File: src/rtl/dsa_simd_lane_feeder.sv
// Lane feeder for the N-lane bilinear datapath: walks the destination raster N pixels at a time,
// gathers four clamped source neighbours per lane, runs the datapath and writes the results back.
module dsa_simd_lane_feeder #(
  parameter int N     = 4,
  parameter int SRC_W = 64,
  parameter int SRC_H = 64,
  parameter int DST_W = 128,
  parameter int DST_H = 128
) (
  input  logic                             clk,
  input  logic                             rst,
  input  logic                             start,
  input  logic [15:0]                      step_x,
  input  logic [15:0]                      step_y,
  output logic                             busy,
  output logic                             done,
  output logic                             src_rd,
  output logic [$clog2(SRC_W*SRC_H)-1:0]   src_addr,
  input  logic [7:0]                       src_data,
  output logic                             dp_start,
  output logic [8*N-1:0]                   dp_p00,
  output logic [8*N-1:0]                   dp_p01,
  output logic [8*N-1:0]                   dp_p10,
  output logic [8*N-1:0]                   dp_p11,
  output logic [16*N-1:0]                  dp_a,
  output logic [16*N-1:0]                  dp_b,
  input  logic [8*N-1:0]                   dp_pixel_out,
  input  logic                             dp_done,
  output logic                             dst_wr,
  output logic [$clog2(DST_W*DST_H)-1:0]   dst_addr,
  output logic [7:0]                       dst_data
);

  localparam int SA_W   = $clog2(SRC_W*SRC_H);
  localparam int DA_W   = $clog2(DST_W*DST_H);
  localparam int TOTAL  = DST_W*DST_H;
  localparam int PIX_W  = $clog2(TOTAL+1);
  localparam int LANE_W = (N > 1) ? $clog2(N) : 1;

  localparam logic [2:0] S_IDLE  = 3'd0;
  localparam logic [2:0] S_FETCH = 3'd1;
  localparam logic [2:0] S_DRAIN = 3'd2;
  localparam logic [2:0] S_ISSUE = 3'd3;
  localparam logic [2:0] S_WAIT  = 3'd4;
  localparam logic [2:0] S_WRITE = 3'd5;
  localparam logic [2:0] S_DONE  = 3'd6;

  logic [2:0]        state;
  logic [LANE_W-1:0] lane;
  logic [1:0]        sub;
  logic [PIX_W-1:0]  pix;
  logic [PIX_W-1:0]  base;
  logic [15:0]       ox;
  logic [23:0]       fx;
  logic [23:0]       fy;
  logic [15:0]       sx;
  logic [15:0]       sy;
  logic              rd_q;
  logic [LANE_W-1:0] rd_lane;
  logic [1:0]        rd_sub;
  logic [LANE_W-1:0] wr_lane;
  logic [8*N-1:0]    pix_q;

  logic [16:0]       xi_e, xi1, yi_e, yi1, limx, limy;
  logic [16:0]       x0, x1, y0, y1, xsel, ysel;
  logic              last_lane;
  logic              wr_last;
  logic              frame_end;
  logic              clr;

  always_comb begin
    limx = 17'(SRC_W-1);
    limy = 17'(SRC_H-1);
    xi_e = {1'b0, fx[23:8]};
    yi_e = {1'b0, fy[23:8]};
    xi1  = xi_e + 17'd1;
    yi1  = yi_e + 17'd1;
    x0   = (xi_e > limx) ? limx : xi_e;
    x1   = (xi1  > limx) ? limx : xi1;
    y0   = (yi_e > limy) ? limy : yi_e;
    y1   = (yi1  > limy) ? limy : yi1;
    // sub encodes the neighbour: bit0 selects x+1, bit1 selects y+1
    xsel = sub[0] ? x1 : x0;
    ysel = sub[1] ? y1 : y0;
  end

  assign last_lane = (lane == LANE_W'(N-1)) || (pix == PIX_W'(TOTAL-1));
  assign wr_last   = (wr_lane == LANE_W'(N-1)) ||
                     (DA_W'(base) + DA_W'(wr_lane) == DA_W'(TOTAL-1));
  assign frame_end = (pix == PIX_W'(TOTAL));
  assign clr       = ((state == S_IDLE) && start) ||
                     ((state == S_WRITE) && wr_last && !frame_end);

  always_comb begin
    busy     = (state != S_IDLE);
    done     = (state == S_DONE);
    dp_start = (state == S_ISSUE);
    src_rd   = (state == S_FETCH);
    src_addr = '0;
    dst_wr   = (state == S_WRITE);
    dst_addr = '0;
    dst_data = '0;
    if (state == S_FETCH)
      src_addr = SA_W'(ysel) * SA_W'(SRC_W) + SA_W'(xsel);
    if (state == S_WRITE) begin
      dst_addr = DA_W'(base) + DA_W'(wr_lane);
      dst_data = pix_q[int'(wr_lane)*8 +: 8];
    end
  end

  always_ff @(posedge clk) begin
    if (!rst) begin
      state   <= S_IDLE;
      lane    <= '0;
      sub     <= '0;
      pix     <= '0;
      base    <= '0;
      ox      <= '0;
      fx      <= '0;
      fy      <= '0;
      sx      <= '0;
      sy      <= '0;
      rd_q    <= 1'b0;
      rd_lane <= '0;
      rd_sub  <= '0;
      wr_lane <= '0;
      pix_q   <= '0;
      dp_p00  <= '0;
      dp_p01  <= '0;
      dp_p10  <= '0;
      dp_p11  <= '0;
      dp_a    <= '0;
      dp_b    <= '0;
    end else begin
      rd_q    <= src_rd;
      rd_lane <= lane;
      rd_sub  <= sub;

      // invalid lanes of a partial group keep these zeros
      if (clr) begin
        dp_p00 <= '0;
        dp_p01 <= '0;
        dp_p10 <= '0;
        dp_p11 <= '0;
        dp_a   <= '0;
        dp_b   <= '0;
      end

      // read data lands one cycle after its strobe, so it belongs to last cycle's slot
      if (rd_q) begin
        case (rd_sub)
          2'd0:    dp_p00[int'(rd_lane)*8 +: 8] <= src_data;
          2'd1:    dp_p01[int'(rd_lane)*8 +: 8] <= src_data;
          2'd2:    dp_p10[int'(rd_lane)*8 +: 8] <= src_data;
          default: dp_p11[int'(rd_lane)*8 +: 8] <= src_data;
        endcase
      end

      case (state)
        S_IDLE: begin
          if (start) begin
            sx    <= step_x;
            sy    <= step_y;
            fx    <= '0;
            fy    <= '0;
            ox    <= '0;
            pix   <= '0;
            base  <= '0;
            lane  <= '0;
            sub   <= '0;
            state <= S_FETCH;
          end
        end
        S_FETCH: begin
          sub <= sub + 2'd1;
          if (sub == 2'd0) begin
            dp_a[int'(lane)*16 +: 16] <= {8'h00, fx[7:0]};
            dp_b[int'(lane)*16 +: 16] <= {8'h00, fy[7:0]};
          end
          if (sub == 2'd3) begin
            pix  <= pix + PIX_W'(1);
            lane <= lane + LANE_W'(1);
            if (ox == 16'(DST_W-1)) begin
              ox <= '0;
              fx <= '0;
              fy <= fy + {8'h00, sy};
            end else begin
              ox <= ox + 16'd1;
              fx <= fx + {8'h00, sx};
            end
            if (last_lane)
              state <= S_DRAIN;
          end
        end
        S_DRAIN: state <= S_ISSUE;
        S_ISSUE: state <= S_WAIT;
        S_WAIT: begin
          if (dp_done) begin
            pix_q   <= dp_pixel_out;
            wr_lane <= '0;
            state   <= S_WRITE;
          end
        end
        S_WRITE: begin
          wr_lane <= wr_lane + LANE_W'(1);
          if (wr_last) begin
            if (frame_end) begin
              state <= S_DONE;
            end else begin
              base  <= pix;
              lane  <= '0;
              sub   <= '0;
              state <= S_FETCH;
            end
          end
        end
        S_DONE:  state <= S_IDLE;
        default: state <= S_IDLE;
      endcase
    end
  end

endmodule

File: config.mk
export PLATFORM = asap7
export DESIGN_NAME = dsa_simd_lane_feeder
export DESIGN_NICKNAME = d
export VERILOG_FILES = /design/src/rtl/dsa_simd_lane_feeder.sv
export SDC_FILE = /design/constraint.sdc
export NUM_CORES = 1
export LEC_CHECK = 0
export BUFFER_PORTS_ARGS = -buffer_cell BUFx3_ASAP7_75t_R
export CAP_MARGIN = 30
export CORE_MARGIN = 1.2
export CORE_UTILIZATION = 35
export CORNER = BC
export DETAILED_ROUTE_END_ITERATION = 8
export PLACE_DENSITY = 0.63
export SYNTH_ARGS = -nofsm -noshare
export SYNTH_HDL_FRONTEND = slang
export SYNTH_SLANG_ARGS = --single-unit
export TNS_END_PERCENT = 50
File: constraint.sdc
# times in ps, capacitances in fF
create_clock -name clk -period 365 [get_ports clk]
set_input_delay 73 -clock clk [delete_from_list [all_inputs] [get_ports clk]]
set_output_delay 73 -clock clk [all_outputs]
set_load 1 [all_outputs]
==> run summary <==
Clock-pin slew was measured on the worst setup and hold paths at 15 ps. The number of nets in the synthesized netlist came out at 2457. The post-route worst setup slack is -58.88 ps. The power density normalized to cell area came out at 10650 nW/µm². The boundary pin count is 371. The clock skew after layout is about 9 ps. After global routing the overflow that remains totals 0. The worst-path maximum fanout is 3. The global-route wire length before repair came out at roughly 11000 µm. Among cell families on the critical path, the largest total delay comes from simple AND/OR/NAND/NOR gates. The worst setup path is launched from a register. In the final layout, the multi-input gates occupy roughly 150 µm². The via count of the first global-routing pass is roughly 20k.

Summing every instance area after synthesis gives approximately 300 µm². Across all hold checks on the routed design, the worst slack comes to around 16 ps. STA classifies the critical path endpoint as an output pin. For this design the static power due to leakage is approximately 230 nW. The async set or reset register ratio after synthesis is 0%. For this run, the number of Yosys warnings is 1. The effective utilization at floorplan came out at between 30% and 40%. The worst hold path was traced through 2 stages. The worst setup path is of the reg2out kind.

The die is around 32 µm tall. The count of unique library cells instantiated by Yosys is 37. The number of cells after detailed placement is between 2k and 3k. In this run the clock root is driven by a BUFx8_ASAP7_75t_R. The critical-path cell with the highest stage delay is DFFHQNx1_ASAP7_75t_R. The time the final worst path needs with I/O delays and setup is between 400 and 500 ps. Max-cap violations in this run came to 0.

For hold timing, the worst endpoint is pix_q[18]. The DRC violation total after the first TritonRoute iteration is 470. The layout net count came out at ~2.7k. For this block, the via count after detailed routing is ~21k.

A synthesized cell averages 0.1259 µm². The number of cells traversed by the worst register-to-register path is 14. The area of the placeable core is 842.4 µm². The remaining max-slew budget at the tightest pin is 39.18%.

Compared with the post-synthesis result, the final layout area differs by 14.68%. In this design, the stage delay of the slowest critical-path cell is between 30 and 40 ps. The checks that failed: setup timing. TritonCTS built the clock tree. In the global route stage, overall resource usage came out at ~8.4%. The total die area came out at between 900 and 1000 µm². The number of iterations in the first detailed-routing pass is 4. In the routed layout, each cell is associated on average with a via count of ~7.3.

Entering global routing, the biggest net connects 73 pins. The total wire length came out at roughly 7200 µm. At the later pin of the worst-skew pair, clock insertion delay measures ~75 ps. The most numerous cell type found on the critical path is OR2x2_ASAP7_75t_R. Setup repair after global routing could not meet its margin everywhere. The largest buffer count on any clock path came out at 3. The gate count after technology mapping came out at ~2.4k.

The number of levels the H-tree was split into came out at 1. The number of slew-limit violations in the final report came out at 0. The average wire per standard cell came out at between 2 and 2.5 µm. In this run the critical register-to-register path is launched from sy[0]. The worst endpoint data arrival time is around 350 ps. The number of CTS-inserted buffers came out at 24.

In this run the worst hold path is classified as in2reg. The total non-filler cell area in the finished layout came out at between 300 and 400 µm². The destination of the worst register-to-register timing path is fy[15]. The slew of the pin with the lowest slew margin is about 190 ps.

The area taken by flip-flops and latches is 124.6 µm². Leaving out fill and tap cells, the most frequent cell in the layout is BUFx3_ASAP7_75t_R. The number of setup violations in the final report is 6.

Walking the worst path, the cells encountered are OR2x2 -> FAx1 -> INVx1 -> OR5x1 -> OR3x1 -> OR2x2 -> OR3x1 -> OR2x2 -> OR2x2 -> XOR2x2 -> AND2x2 -> BUFx3. The library cells used most frequently in the layout, excluding fill and tap cells, are BUFx3_ASAP7_75t_R (420), DFFHQNx1_ASAP7_75t_R (418), INVx1_ASAP7_75t_R (357). The number of buffer and inverter instances along the worst setup path came out at 2. The worst hold path begins at dp_pixel_out[18]. The layout cell share with drive strength beyond 1 is roughly 34%.

Once detail routing completed, the nets flagged for antenna violations numbered 0. The count of input and output buffers is 370. In the finished design, the share of the clock period the worst path needs comes to 116.1%. The placed instances occupy a cell area of 330.5 µm².

Derived from the worst setup path, the maximum achievable clock frequency is roughly 2.4 GHz. The number of remaining DRC errors came out at 0. The flop and latch count out of synthesis is 427. The floorplan has approximately 110 rows. The flip-flop cell with the highest count after synthesis is DFFHQNx1_ASAP7_75t_R.

The maximum ir drop on the vdd rail is 4.287 mV. The sink count of the clock tree is around 430. The worst setup slack for register-to-register paths is ~21 ps. The number of antenna repair diodes is 0.

The hold violation total from the final report is 0. The width of the die came out at 31.62 µm. Summed over all nets, the half-perimeter wirelength after detailed placement is approximately 5400 µm. The sequential fraction of the synthesis area is between 40% and 50%. For the worst setup path, the data required time is between 200 and 300 ps. The run finished, with violations left. For this run, the number of standard cells in the final layout without fillers is around 2.9k. The number of inserted filler cells in the final layout came out at 3992.

The placer congestion estimate is about 0.56.
layer usage:
layer  track usage [%]  wire, µm  up-vias
M5               1.759       285        0
M7                   0         0        -
M1                   -         -     8313
M4               1.675       513      289
M2               19.17      2822    11721
M6                   0         0        0
M3               17.76      3626     1112
cells by family after synthesis:
| family | Yosys count | share of synthesized area (%) |
|---|---|---|
| flip-flops | 427 | 41.67 |
| AO/OA/AOI/OAI | 540 | 20.75 |
| AND/OR/NAND/NOR | 788 | 23.58 |
| buffers and inverters | 535 | 9.612 |
| adder cells (fa/ha/maj) | 29 | 1.444 |
| XOR/XNOR | 55 | 2.952 |
layout make-up:
class	instances	area share, %
multi-input cells	1412	42.52
flip-flops and latches	427	36.37
repair buffers	428	11.11
inverters	359	4.595
clock buffers	35	2.829
well taps	268	2.281
clock inverters	8	0.2851
how the worst max path moves through the flow:
stage / from / end / slack, ps / depth (start not counted)
2_1_floorplan: wr_lane[0] / dst_addr[13] / -26 / 13
3_3_place_gp: wr_lane[0] / dst_addr[13] / 8 / 12
3_5_place_dp: wr_lane[0] / dst_addr[13] / 7 / 12
4_1_cts: wr_lane[0] / dst_addr[13] / -69 / 12
5_1_grt: base[0] / dst_addr[13] / -72 / 12
6_report: base[0] / dst_addr[13] / -59 / 12
flip-flops by register name (all words and copies together), names as in the netlist, 15 cells and up:
register  count
dp_a         64
dp_b         64
dp_p00       32
dp_p01       32
dp_p10       32
dp_p11       32
fx           24
fy           24
ox           16
pix          15
pix_q        32
sx           16
sy           16
cell usage after synthesis (26+ instances only):
master | count | area, µm²
OR3x1_ASAP7_75t_R | 169 | 14.78
DFFHQNx1_ASAP7_75t_R | 427 | 124.5
AOI21x1_ASAP7_75t_R | 121 | 14.11
NAND2x1_ASAP7_75t_R | 226 | 19.77
XNOR2x2_ASAP7_75t_R | 26 | 4.170
OA211x2_ASAP7_75t_R | 119 | 13.88
OR2x2_ASAP7_75t_R | 52 | 4.549
AND3x1_ASAP7_75t_R | 94 | 8.223
AND2x2_ASAP7_75t_R | 74 | 6.474
OAI22x1_ASAP7_75t_R | 74 | 10.79
OAI21x1_ASAP7_75t_R | 38 | 4.432
BUFx2_ASAP7_75t_R | 166 | 12.10
AO21x1_ASAP7_75t_R | 90 | 7.873
OA21x2_ASAP7_75t_R | 79 | 8.063
NOR2x1_ASAP7_75t_R | 114 | 9.973
INVx1_ASAP7_75t_R | 358 | 15.66
XOR2x2_ASAP7_75t_R | 29 | 4.651
timing repair:
action,4_1_cts,5_1_grt
pin swaps,2,7
setup buffers,5,11
gates resized for setup,3,9
hold buffers,0,0
hold endpoints to repair,0,0
setup endpoints to repair,25,19
metrics by stage:
step / TNS (ps) / utilization (%) / total power [W] / setup slack (ps)
6_report: -145.7 / 40.68 / 0.003650 / -58.88
3_3_place_gp: 0 / 39.20 / 0.002277 / 8.157
4_1_cts: -193.9 / 40.56 / 0.003669 / -69.11
5_1_grt: -234.1 / 40.68 / 0.003732 / -72.31
2_1_floorplan: -27.62 / - / 0.002217 / -25.73
3_5_place_dp: 0 / 39.23 / 0.002282 / 6.712
power breakdown:
group	total (W)	internal (W)	switching (W)
Combinational	0.000383	0.000155	0.000228
Clock	0.00143	0.000765	0.000664
Sequential	0.00184	0.00180	0.0000406
Total	0.00365	0.00272	0.000933
No activity file was read; power rests on OpenSTA's default activity.
